[config.mk]
export PLATFORM = asap7
export DESIGN_NAME = morse_digit_buffer
export DESIGN_NICKNAME = d
export VERILOG_FILES = /design/src/rtl/morse_digit_buffer.sv
export SDC_FILE = /design/constraint.sdc
export NUM_CORES = 1
export LEC_CHECK = 0
export ABC_AREA = 1
export BUFFER_PORTS_ARGS = -buffer_cell BUFx2_ASAP7_75t_R
export CORE_MARGIN = 1
export CORE_UTILIZATION = 58
export CORNER = BC
export DETAILED_ROUTE_END_ITERATION = 10
export GPL_TIMING_DRIVEN = 1
export PLACE_DENSITY = 0.89
export SLEW_MARGIN = 10
export SYNTH_ARGS = -nofsm -noshare
export SYNTH_HDL_FRONTEND = slang
export SYNTH_SLANG_ARGS = --single-unit
[constraint.sdc]
# times in ps, capacitances in fF
create_clock -name clk -period 530 [get_ports clk]
set_input_delay 159 -clock clk [delete_from_list [all_inputs] [get_ports clk]]
set_output_delay 159 -clock clk [all_outputs]
set_load 1 [all_outputs]
[src/rtl/morse_digit_buffer.sv]
// -----------------------------------------------------------------------------
// morse_digit_buffer
//   Eight-digit shift buffer between a Morse decoder and a multiplexed
//   7-segment display scanner. New digits enter at position 0 (rightmost) and
//   push older digits left. Codes 10..15 are stored as BLANK_CODE.
//
//   Optional feature: define MORSE_DIGIT_BUFFER_BACKSPACE_EN to add the
//   backspace port (remove newest digit). Without it only clear and accept
//   modify the buffer.
//
// Parameters
//   SCROLL      1: drop the oldest digit when full; 0: refuse input when full
//   BLANK_CODE  digit code the scanner renders as an unlit position
//
// Ports
//   clk         rising-edge clock
//   rst         asynchronous active-high reset
//   in_valid    upstream offers in_digit
//   in_digit    offered digit code
//   in_ready    buffer takes in_digit this cycle (combinational)
//   clear       one-cycle command: blank all positions
//   backspace   one-cycle command: drop newest digit (feature macro only)
//   scan_sel    position requested by the scanner, 0 = rightmost
//   digit_out   registered code of position scan_sel, 1 clk latency
//   fill_count  number of occupied positions, 0..8
//   full        fill_count == 8 (combinational from the register)
// -----------------------------------------------------------------------------
module morse_digit_buffer #(
    parameter int unsigned SCROLL     = 1,
    parameter logic [3:0]  BLANK_CODE = 4'd10
) (
    input  logic       clk,
    input  logic       rst,
    input  logic       in_valid,
    input  logic [3:0] in_digit,
    output logic       in_ready,
    input  logic       clear,
`ifdef MORSE_DIGIT_BUFFER_BACKSPACE_EN
    input  logic       backspace,
`endif
    input  logic [2:0] scan_sel,
    output logic [3:0] digit_out,
    output logic [3:0] fill_count,
    output logic       full
);

    localparam int unsigned DEPTH = 8;
    localparam int unsigned DW    = 4;
    localparam int unsigned CW    = 4;

    // ST_INIT covers reset and the first edge after it, when no digit may enter
    typedef enum logic {
        ST_INIT = 1'b0,
        ST_RUN  = 1'b1
    } state_t;

    state_t        r_state;
    state_t        w_state_nxt;

    logic [DW-1:0] r_entry     [DEPTH];
    logic [DW-1:0] w_entry_nxt [DEPTH];
    logic [CW-1:0] r_fill_count;
    logic [CW-1:0] w_fill_nxt;
    logic [DW-1:0] r_digit_out;
    logic [DW-1:0] w_digit_norm;
    logic          w_bs_cmd;
    logic          w_in_ready;
    logic          w_accept;
    logic          w_full;

`ifdef MORSE_DIGIT_BUFFER_BACKSPACE_EN
    assign w_bs_cmd = backspace;
`else
    assign w_bs_cmd = 1'b0;
`endif

    assign w_full       = (r_fill_count == CW'(DEPTH));
    assign w_accept     = in_valid && w_in_ready;
    // Non-decimal codes are shown as an unlit position but still occupy a slot
    assign w_digit_norm = (in_digit > 4'd9) ? BLANK_CODE : in_digit;

    // State register
    always_ff @(posedge clk or posedge rst) begin
        if (rst) begin
            r_state <= ST_INIT;
        end else begin
            r_state <= w_state_nxt;
        end
    end

    // Next state and handshake; any command stalls upstream so its digit is kept
    always_comb begin
        w_state_nxt = r_state;
        w_in_ready  = 1'b0;
        case (r_state)
            ST_INIT: begin
                w_state_nxt = ST_RUN;
            end
            ST_RUN: begin
                w_in_ready = !clear && !w_bs_cmd && ((SCROLL != 0) || !w_full);
            end
            default: begin
                w_state_nxt = ST_INIT;
            end
        endcase
    end

    // Buffer update with priority clear > backspace > accept
    always_comb begin
        for (int unsigned i = 0; i < DEPTH; i++) begin
            w_entry_nxt[i] = r_entry[i];
        end
        w_fill_nxt = r_fill_count;
        if (clear) begin
            for (int unsigned i = 0; i < DEPTH; i++) begin
                w_entry_nxt[i] = BLANK_CODE;
            end
            w_fill_nxt = '0;
        end else if (w_bs_cmd && (r_fill_count != '0)) begin
            for (int unsigned i = 0; i < DEPTH - 1; i++) begin
                w_entry_nxt[i] = r_entry[i + 1];
            end
            w_entry_nxt[DEPTH-1] = BLANK_CODE;
            w_fill_nxt           = r_fill_count - CW'(1);
        end else if (w_accept) begin
            // Oldest entry falls off the left; when not full it is blank anyway
            for (int unsigned i = 1; i < DEPTH; i++) begin
                w_entry_nxt[i] = r_entry[i - 1];
            end
            w_entry_nxt[0] = w_digit_norm;
            if (!w_full) begin
                w_fill_nxt = r_fill_count + CW'(1);
            end
        end
    end

    // Storage, count and scanner read port (reads the post-update contents)
    always_ff @(posedge clk or posedge rst) begin
        if (rst) begin
            for (int unsigned i = 0; i < DEPTH; i++) begin
                r_entry[i] <= BLANK_CODE;
            end
            r_fill_count <= '0;
            r_digit_out  <= BLANK_CODE;
        end else begin
            for (int unsigned i = 0; i < DEPTH; i++) begin
                r_entry[i] <= w_entry_nxt[i];
            end
            r_fill_count <= w_fill_nxt;
            r_digit_out  <= w_entry_nxt[scan_sel];
        end
    end

    assign in_ready   = w_in_ready;
    assign digit_out  = r_digit_out;
    assign fill_count = r_fill_count;
    assign full       = w_full;

endmodule

After elaboration in Yosys (flattened, before gate mapping) --
Index checks and enable logic that the tools add are counted.
Word-level totals: logic and storage cells 31, register bits 41, output and inout port bits 10, bits in latches 0, bits in writable memories 0, bits of input ports 11, memories kept 0, ROM bits 0
Operators by class: add/subtract/negate cells 1, shifts and indexed selects 0, reduce and logical (&&, ||, !) cells 4, bitwise gates (word level) 1, eq/ne operators 2, multiply operators 0, muxes and demuxes 10, div/mod/pow operators 0, magnitude comparators 2
Operator list (number):
- $mux W32 | 2
- $mux W4 | 6
- $bmux W4 S3 | 1
- $add A4 B1 Y4 const B | 1
- $eq A4 B4 Y1 const B | 1
- $ge A4 B4 Y1 const B | 1
- $gt A4 B4 Y1 const B | 1
- $not A3 Y4 | 1
- $ne A2 B2 Y1 const B | 1
- $reduce_and A2 Y1 | 1
- $reduce_bool A2 Y1 | 1
- $logic_and A1 B1 Y1 | 1
- $logic_not A1 Y1 | 1
- $mux W1 | 1

Logic depth before layout (Yosys ltp) --
Gate-level depths: netlist of the first run.
word-level depth 8, mapped depth 9, mapped depth without buffers 8

Worst setup path before layout of the first run --
Ideal clock, no wire load.
path type input to output, start point input port clear, end point output port in_ready, data required time 371.0 ps, path slack 155.3 ps, data arrival time 215.7 ps, cell stages on the path 3, cells stage by stage BUFx3 NOR2x2 BUFx3
On the way: longest elaborated chain between the ends 2
Ends and longest elaborated chain:
- start: declaration | line 37 | input logic clear,
- $logic_not A1 Y1 | line 100 | w_in_ready = !clear && !w_bs_cmd && ((SCROLL != 0) || !w_full);
- $mux W1 | line 95 | case (r_state)
- end: declaration | line 36 | output logic in_ready,
Every way passes these cells.

Final worst setup path of the first run --
Ends and elaborated chain as after synthesis.

==> flow_summary.json, run 1 <==
{
  "grt.total_usage_pct": 8.12,
  "cts_buffers": 5,
  "netlist_top_cells_area": "DFFASRHQNx1 41%, OAI21x1 12%, NOR2x1 9.7%, AOI21x1 6.8%, AOI22x1 6.2%",
  "slowest_delay_ps": 32,
  "cts_setup_buffers": 0,
  "crit_fanout": 13,
  "die_w_um": 10.1,
  "tightestPinTransition_ps": 166,
  "cts_tree": "built",
  "critPathArrivalTime_ps": 247,
  "dpl.hpwl_um": 440,
  "fin_crit_ps": 406,
  "synth-adder-area-share_pct": 0,
  "skew_ps": 4.21,
  "syn_to_final_growth_pct": 10.6,
  "holdBufCountCts": 0,
  "synth_top_area_share_pct": 41.2,
  "crit_path_start_kind": "primary input",
  "ant_nets": 0,
  "cts_root_buf": "BUFx2",
  "yosys-top-cells-count": "42 x NOR2x1, 41 x DFFASRHQNx1, 38 x OAI21x1",
  "final_net_count": 326,
  "drive_gt1_share_pct": 20.3,
  "finalSetupTns_ps": 0,
  "synth_area_um2": 37.7,
  "synth_compound_area_share_pct": 29.0,
  "fp.coreArea_um2": 62.6,
  "numClockSinks": 41,
  "p_int_mw": 0.131,
  "combPwrFrac_pct": 25.3,
  "power_frac_seq_pct": 45.6,
  "dr_wl_m4_um": 61,
  "ys_seq_area_share_pct": 41.2,
  "htree_levels": 2,
  "insertion_delay_ps": 40,
  "num_rows": 29,
  "cp_top_family": "buffers and inverters",
  "grt_pass1_wl_um": 1050,
  "rsz0062_at_grt": "no",
  "synth_ff_type": "DFFASRHQNx1",
  "crit_top_cell": "BUFx2",
  "synth_comb_area_leader": "compound AO/OA/AOI/OAI gates",
  "drv_slew": 0,
  "drt_wl_total_um": 627,
  "syn_area_per_cell_um2": 0.144,
  "synth-seq-cells": 41,
  "post-route-period-util_pct": 76.7,
  "pwr-share-clk_pct": 29.1,
  "grt_max_degree": 42,
  "final-hold-violation-count": 0,
  "ios": 21,
  "drc": 0,
  "swShare_pct": 36.6,
  "p_leak_nw": 18.6,
  "synthesis.instances": 262,
  "grt_pass1_vias": 2309,
  "synth_xor_xnor_area_share_pct": 0,
  "crit_chain": "BUFx2 > NOR2x2 > BUFx2",
  "hold_class": "flip-flop to flip-flop",
  "portBuffers": 20,
  "wl_m3_um": 325,
  "power.net_switching_mw": 0.0757,
  "required_ps": 371,
  "clock_tree.buffer_depth": 2,
  "fmax_mhz": 2460,
  "synthArstFlopShare_pct": 100,
  "synth_warnings": 1,
  "die_h_um": 10.1,
  "wl_per_cell_um": 1.68,
  "avgViaCountPerCell": 6.71,
  "dieArea_um2": 101,
  "critical_path_class": "primary input to output pin",
  "crit_slowest_cell": "BUFx2",
  "outcome": "finished, final reports clean",
  "critPathBufInv": 2,
  "vias": 2504,
  "first_pass_iters": 4,
  "hold_slack_ps": 49.3,
  "cts_resized": 0,
  "top_layer_used": "M5",
  "num_antenna_cells": 0,
  "synth_top_area_cell": "DFFASRHQNx1",
  "irDropWorstVdd_uv": 1490,
  "max-cap-violations": 0,
  "grt_overflow": 0,
  "clk_pin_slew_ps": 27,
  "start_util_pct": 60.3,
  "drt_iter0_markers": 44,
  "end_kind": "output pin",
  "route.layer.m2.wl_um": 221,
  "slew_headroom_pct": 48.2,
  "cellPowerDensity_nw_per_um2": 4970,
  "globalplace.congestion": 0.539,
  "synth_cell_type_count": 25,
  "yosys.cell_count.top_type": "NOR2x1",
  "synthSimpleGateAreaFrac_pct": 22.2,
  "setup_violations": 0
}
[power groups by stage]
stage	registers, mW	logic (mW)	clock network (mW)
6_report	0.0944	0.0523	0.0604
5_1_grt	0.0947	0.0549	0.0634
4_1_cts	0.0944	0.0523	0.0606
3_5_place_dp	0.0971	0.0522	0
3_3_place_gp	0.0969	0.0518	0
2_1_floorplan	0.0966	0.0469	0
[logic make-up after synthesis]
kind of cell / count (synthesis)
AND/OR/NAND/NOR: 90
AO/OA/AOI/OAI: 89
flip-flops: 41
buffers and inverters: 41
other: 1
[worst reg2reg max path, stage delays in order (launching register included)]
cell         delay (ps)
DFFASRHQNx1          58
NOR2x2               25
NAND2x2              56
INVx2                31
AND3x1               33
AO21x1               16
AND3x1               18
[flip-flops by register name, indices dropped and copies added, names as in the netlist]
signal and cells:
r_entry 32, digit_out 4, fill_count 4, r_state 1
[cells in the final DEF (no fill, tap or decap), types with 6 or more instances in the layout]
| cell | count |
|---|---|
| INVx1 | 22 |
| DFFASRHQNx1 | 41 |
| OR2x2 | 19 |
| AOI22x1 | 16 |
| AO21x1 | 8 |
| BUFx2 | 26 |
| AND2x2 | 6 |
| OAI21x1 | 38 |
| TIEHIx1 | 42 |
| NOR2x1 | 42 |
| NAND2x1 | 12 |
| AOI21x1 | 22 |
[per-layer routing]
layer,vias up,global-route usage [%]
M3,165,17.4
M4,27,2.23
M7,-,0
M5,0,2.28
M1,924,-
M2,1388,17.5
M6,0,0
[per-stage QoR]
stage | power [mW] | cell area, µm² | util [%] | cells | setup slack, ps
6_report | 0.207 | 41.7 | 66.7 | 373 | 124
5_1_grt | 0.213 | 41.7 | 66.7 | 373 | 120
3_5_place_dp | 0.149 | 41.1 | 65.7 | 366 | 124
3_3_place_gp | 0.149 | 41.1 | 65.7 | 366 | 125
2_1_floorplan | 0.144 | 39.5 | - | 303 | 155
4_1_cts | 0.207 | 41.7 | 66.7 | 373 | 124
[area by class of cell]
cell class / count / area, µm²
sequential: 41 / 15.5
multi-input combinational: 179 / 19.3
inverter: 24 / 1.09
tap: 58 / 1.69
timing repair buffer: 22 / 1.63
clock buffer: 7 / 0.612
tie: 42 / 1.84
fill: 325 / 20.9
[final timing paths]
kind | to | depth (start not counted) | from | slack (ps)
hold reg to reg | r_entry[0] | 3 | r_entry[0] | 49
max in group asynchronous | r_entry[31] | 3 | rst | 328
min in group asynchronous | r_entry[10] | 3 | rst | 147
setup / recovery | in_ready | 3 | clear | 124
setup reg to reg | fill_count[3] | 6 | r_state | 281
hold / removal | r_entry[0] | 3 | r_entry[0] | 49
Power figures use the tool's default switching activity.
==> inputs of run 2 (changes only) <==
Settings changed: ABC_AREA 1 to 0.
Clock period 530 ps to 420 ps, I/O delays scaled along.
==> run 2 against run 1 <==
  * Area after synthesis down 0.27%
  * Combinational power up 11%
  * Setup slack worse by 17 ps
  * Clock power up 62%
  * Final area up 0.80%
  * Largest cell class unchanged
  * Highest routed layer unchanged
==> flow_summary.json, run 2 <==
{
  "die_w_um": 10.1,
  "power.net_switching_mw": 0.0865,
  "cts_resized": 0,
  "insertion_delay_ps": 39,
  "cts_root_buf": "BUFx2",
  "end_kind": "output pin",
  "first_pass_iters": 4,
  "p_leak_nw": 21.7,
  "drt_wl_total_um": 678,
  "ys_seq_area_share_pct": 41.3,
  "grt_max_degree": 30,
  "start_util_pct": 60.1,
  "globalplace.congestion": 0.548,
  "max-cap-violations": 0,
  "hold_slack_ps": 38.1,
  "slowest_delay_ps": 21,
  "htree_levels": 2,
  "fp.coreArea_um2": 62.6,
  "portBuffers": 20,
  "slew_headroom_pct": 53.3,
  "tightestPinTransition_ps": 149,
  "dpl.hpwl_um": 489,
  "required_ps": 294,
  "pre_cts_slack_ps": 108,
  "grt_pass1_wl_um": 1120,
  "reg2regPathDepth": 7,
  "outcome": "finished, final reports clean",
  "synth_cell_type_count": 34,
  "crit_path_start_kind": "primary input",
  "nFillCells": 330,
  "final_cell_mix": "42 x TIEHIx1, 41 x DFFASRHQNx1, 34 x AND3x1",
  "layout_commonest_cell": "TIEHIx1",
  "wl_per_cell_um": 1.76,
  "power_frac_seq_pct": 43.0,
  "dr_wl_m4_um": 79,
  "cts_setup_buffers": 0,
  "skew_ps": 3.57,
  "synthArstFlopShare_pct": 100,
  "grt.total_usage_pct": 8.53,
  "grt_overflow": 0,
  "yosys.cell_count.top_type": "DFFASRHQNx1",
  "yosys-top-cells-count": "41 x DFFASRHQNx1, 34 x AND3x1, 27 x INVx1",
  "netlist_top_cells_area": "DFFASRHQNx1 41%, AND3x1 7.9%, OA21x2 6.5%, AOI21x1 6.2%, OA211x2 4.0%",
  "fin_util_pct": 67.2,
  "p_int_mw": 0.187,
  "holdBufCountCts": 0,
  "synth-seq-cells": 41,
  "synth_top_area_cell": "DFFASRHQNx1",
  "route.layer.m2.wl_um": 235,
  "crit_fanout": 8,
  "hold_class": "flip-flop to flip-flop",
  "largest_register_ffs": 32,
  "setup_violations": 0,
  "final_net_count": 338,
  "numClockSinks": 41,
  "crit_chain": "BUFx2 > NOR2x2 > BUFx2",
  "crit_slowest_cell": "BUFx2",
  "layout_setup_ws_ps": 107,
  "synth_area_um2": 37.6,
  "ios": 21,
  "die_h_um": 10.1,
  "rsz0062_at_grt": "no",
  "largest_register": "r_entry",
  "finalSetupTns_ps": 0,
  "irDropWorstVdd_uv": 1680,
  "swShare_pct": 31.7,
  "fin_crit_ps": 313,
  "wl_m3_um": 346,
  "syn_to_final_growth_pct": 11.8,
  "avgViaCountPerCell": 7.28,
  "clk_pin_slew_ps": 28,
  "vias": 2810,
  "synth_warnings": 1,
  "num_rows": 29,
  "drt_iter0_markers": 68,
  "num_antenna_cells": 0,
  "combPwrFrac_pct": 21.2,
  "post-route-period-util_pct": 74.5,
  "dieArea_um2": 101,
  "drv_slew": 0,
  "ant_nets": 0,
  "grt_pass1_vias": 2470,
  "cellPowerDensity_nw_per_um2": 6490,
  "drc": 0,
  "synthesis.instances": 274,
  "syn_area_per_cell_um2": 0.137,
  "cts_buffers": 5,
  "min_path_cells": 1,
  "drive_gt1_share_pct": 27.4,
  "crit_top_cell": "BUFx2",
  "clock_tree.buffer_depth": 2,
  "cts_tree": "built",
  "final-hold-violation-count": 0,
  "synth_ff_type": "DFFASRHQNx1",
  "pwr-share-clk_pct": 35.8,
  "critical_path_class": "primary input to output pin",
  "synth_top_area_share_pct": 41.3,
  "fmax_mhz": 3190,
  "critPathArrivalTime_ps": 187
}
[run 2: power groups by stage]
stage	sequential [mW]	combinational, mW	clock (mW)
2_1_floorplan	0.121	0.0506	0
3_3_place_gp	0.121	0.0567	0
3_5_place_dp	0.121	0.0573	0
4_1_cts	0.118	0.0573	0.0986
5_1_grt	0.118	0.0604	0.103
6_report	0.118	0.0578	0.0976
[run 2: metal layers]
metal  vias to the layer above  part of all wire (%)  track usage [%]
M1                        1036                     -                -
M2                        1541                    35             19.9
M3                         209                    51             17.4
M4                          24                    12             2.12
M5                           0                   2.4             2.04
M6                           0                     0                0
M7                           -                     0                0
[run 2: logic make-up (layout without fill, tap and decap cells)]
| family | after synthesis | after routing | synth area share, % |
|---|---|---|---|
| and+or+nand+nor | 92 | 92 | 23.2 |
| AOI/OAI and AO/OA | 88 | 88 | 25.9 |
| buffers and inverters | 51 | 64 | 8.96 |
| DFF | 41 | 41 | 41.3 |
| other | 1 | 42 | 0.116 |
| xor gates and xnor gates | 1 | 1 | 0.465 |
[run 2: cell type report]
cell class | count | area [µm²] | area share [%]
well taps | 58 | 1.69 | 4.02
clock buffers | 8 | 0.904 | 2.15
inverters | 29 | 1.30 | 3.09
multi-input cells | 181 | 18.6 | 44.3
tie cells | 42 | 1.84 | 4.37
flip-flops and latches | 41 | 15.5 | 37.0
repair buffers | 27 | 2.13 | 5.06
[run 2: worst paths after layout]
| kind | startpoint | endpoint | slack (ps) |
|---|---|---|---|
| worst max-delay path | clear | in_ready | 107 |
| worst min-delay path | r_entry[30] | r_entry[26] | 38 |
| worst max register to register | r_state | digit_out[3] | 160 |
| worst min register to register | r_entry[30] | r_entry[26] | 38 |
| max in group asynchronous | rst | digit_out[1] | 223 |
| min in group asynchronous | rst | r_entry[2] | 116 |
[run 2: critical path: cells and delay by family]
kind                   cells  cell delay (ps)
buffers and inverters      2               41
AND/OR/NAND/NOR            1               18
[run 2: through the flow]
step | std cells | instance area, µm² | total power [mW]
after floorplan | 315 | 39.4 | 0.171
after global placement | 378 | 41.1 | 0.178
after detailed placement | 378 | 41.1 | 0.178
after CTS | 386 | 42.0 | 0.273
after global routing | 386 | 42.0 | 0.281
final | 386 | 42.0 | 0.273
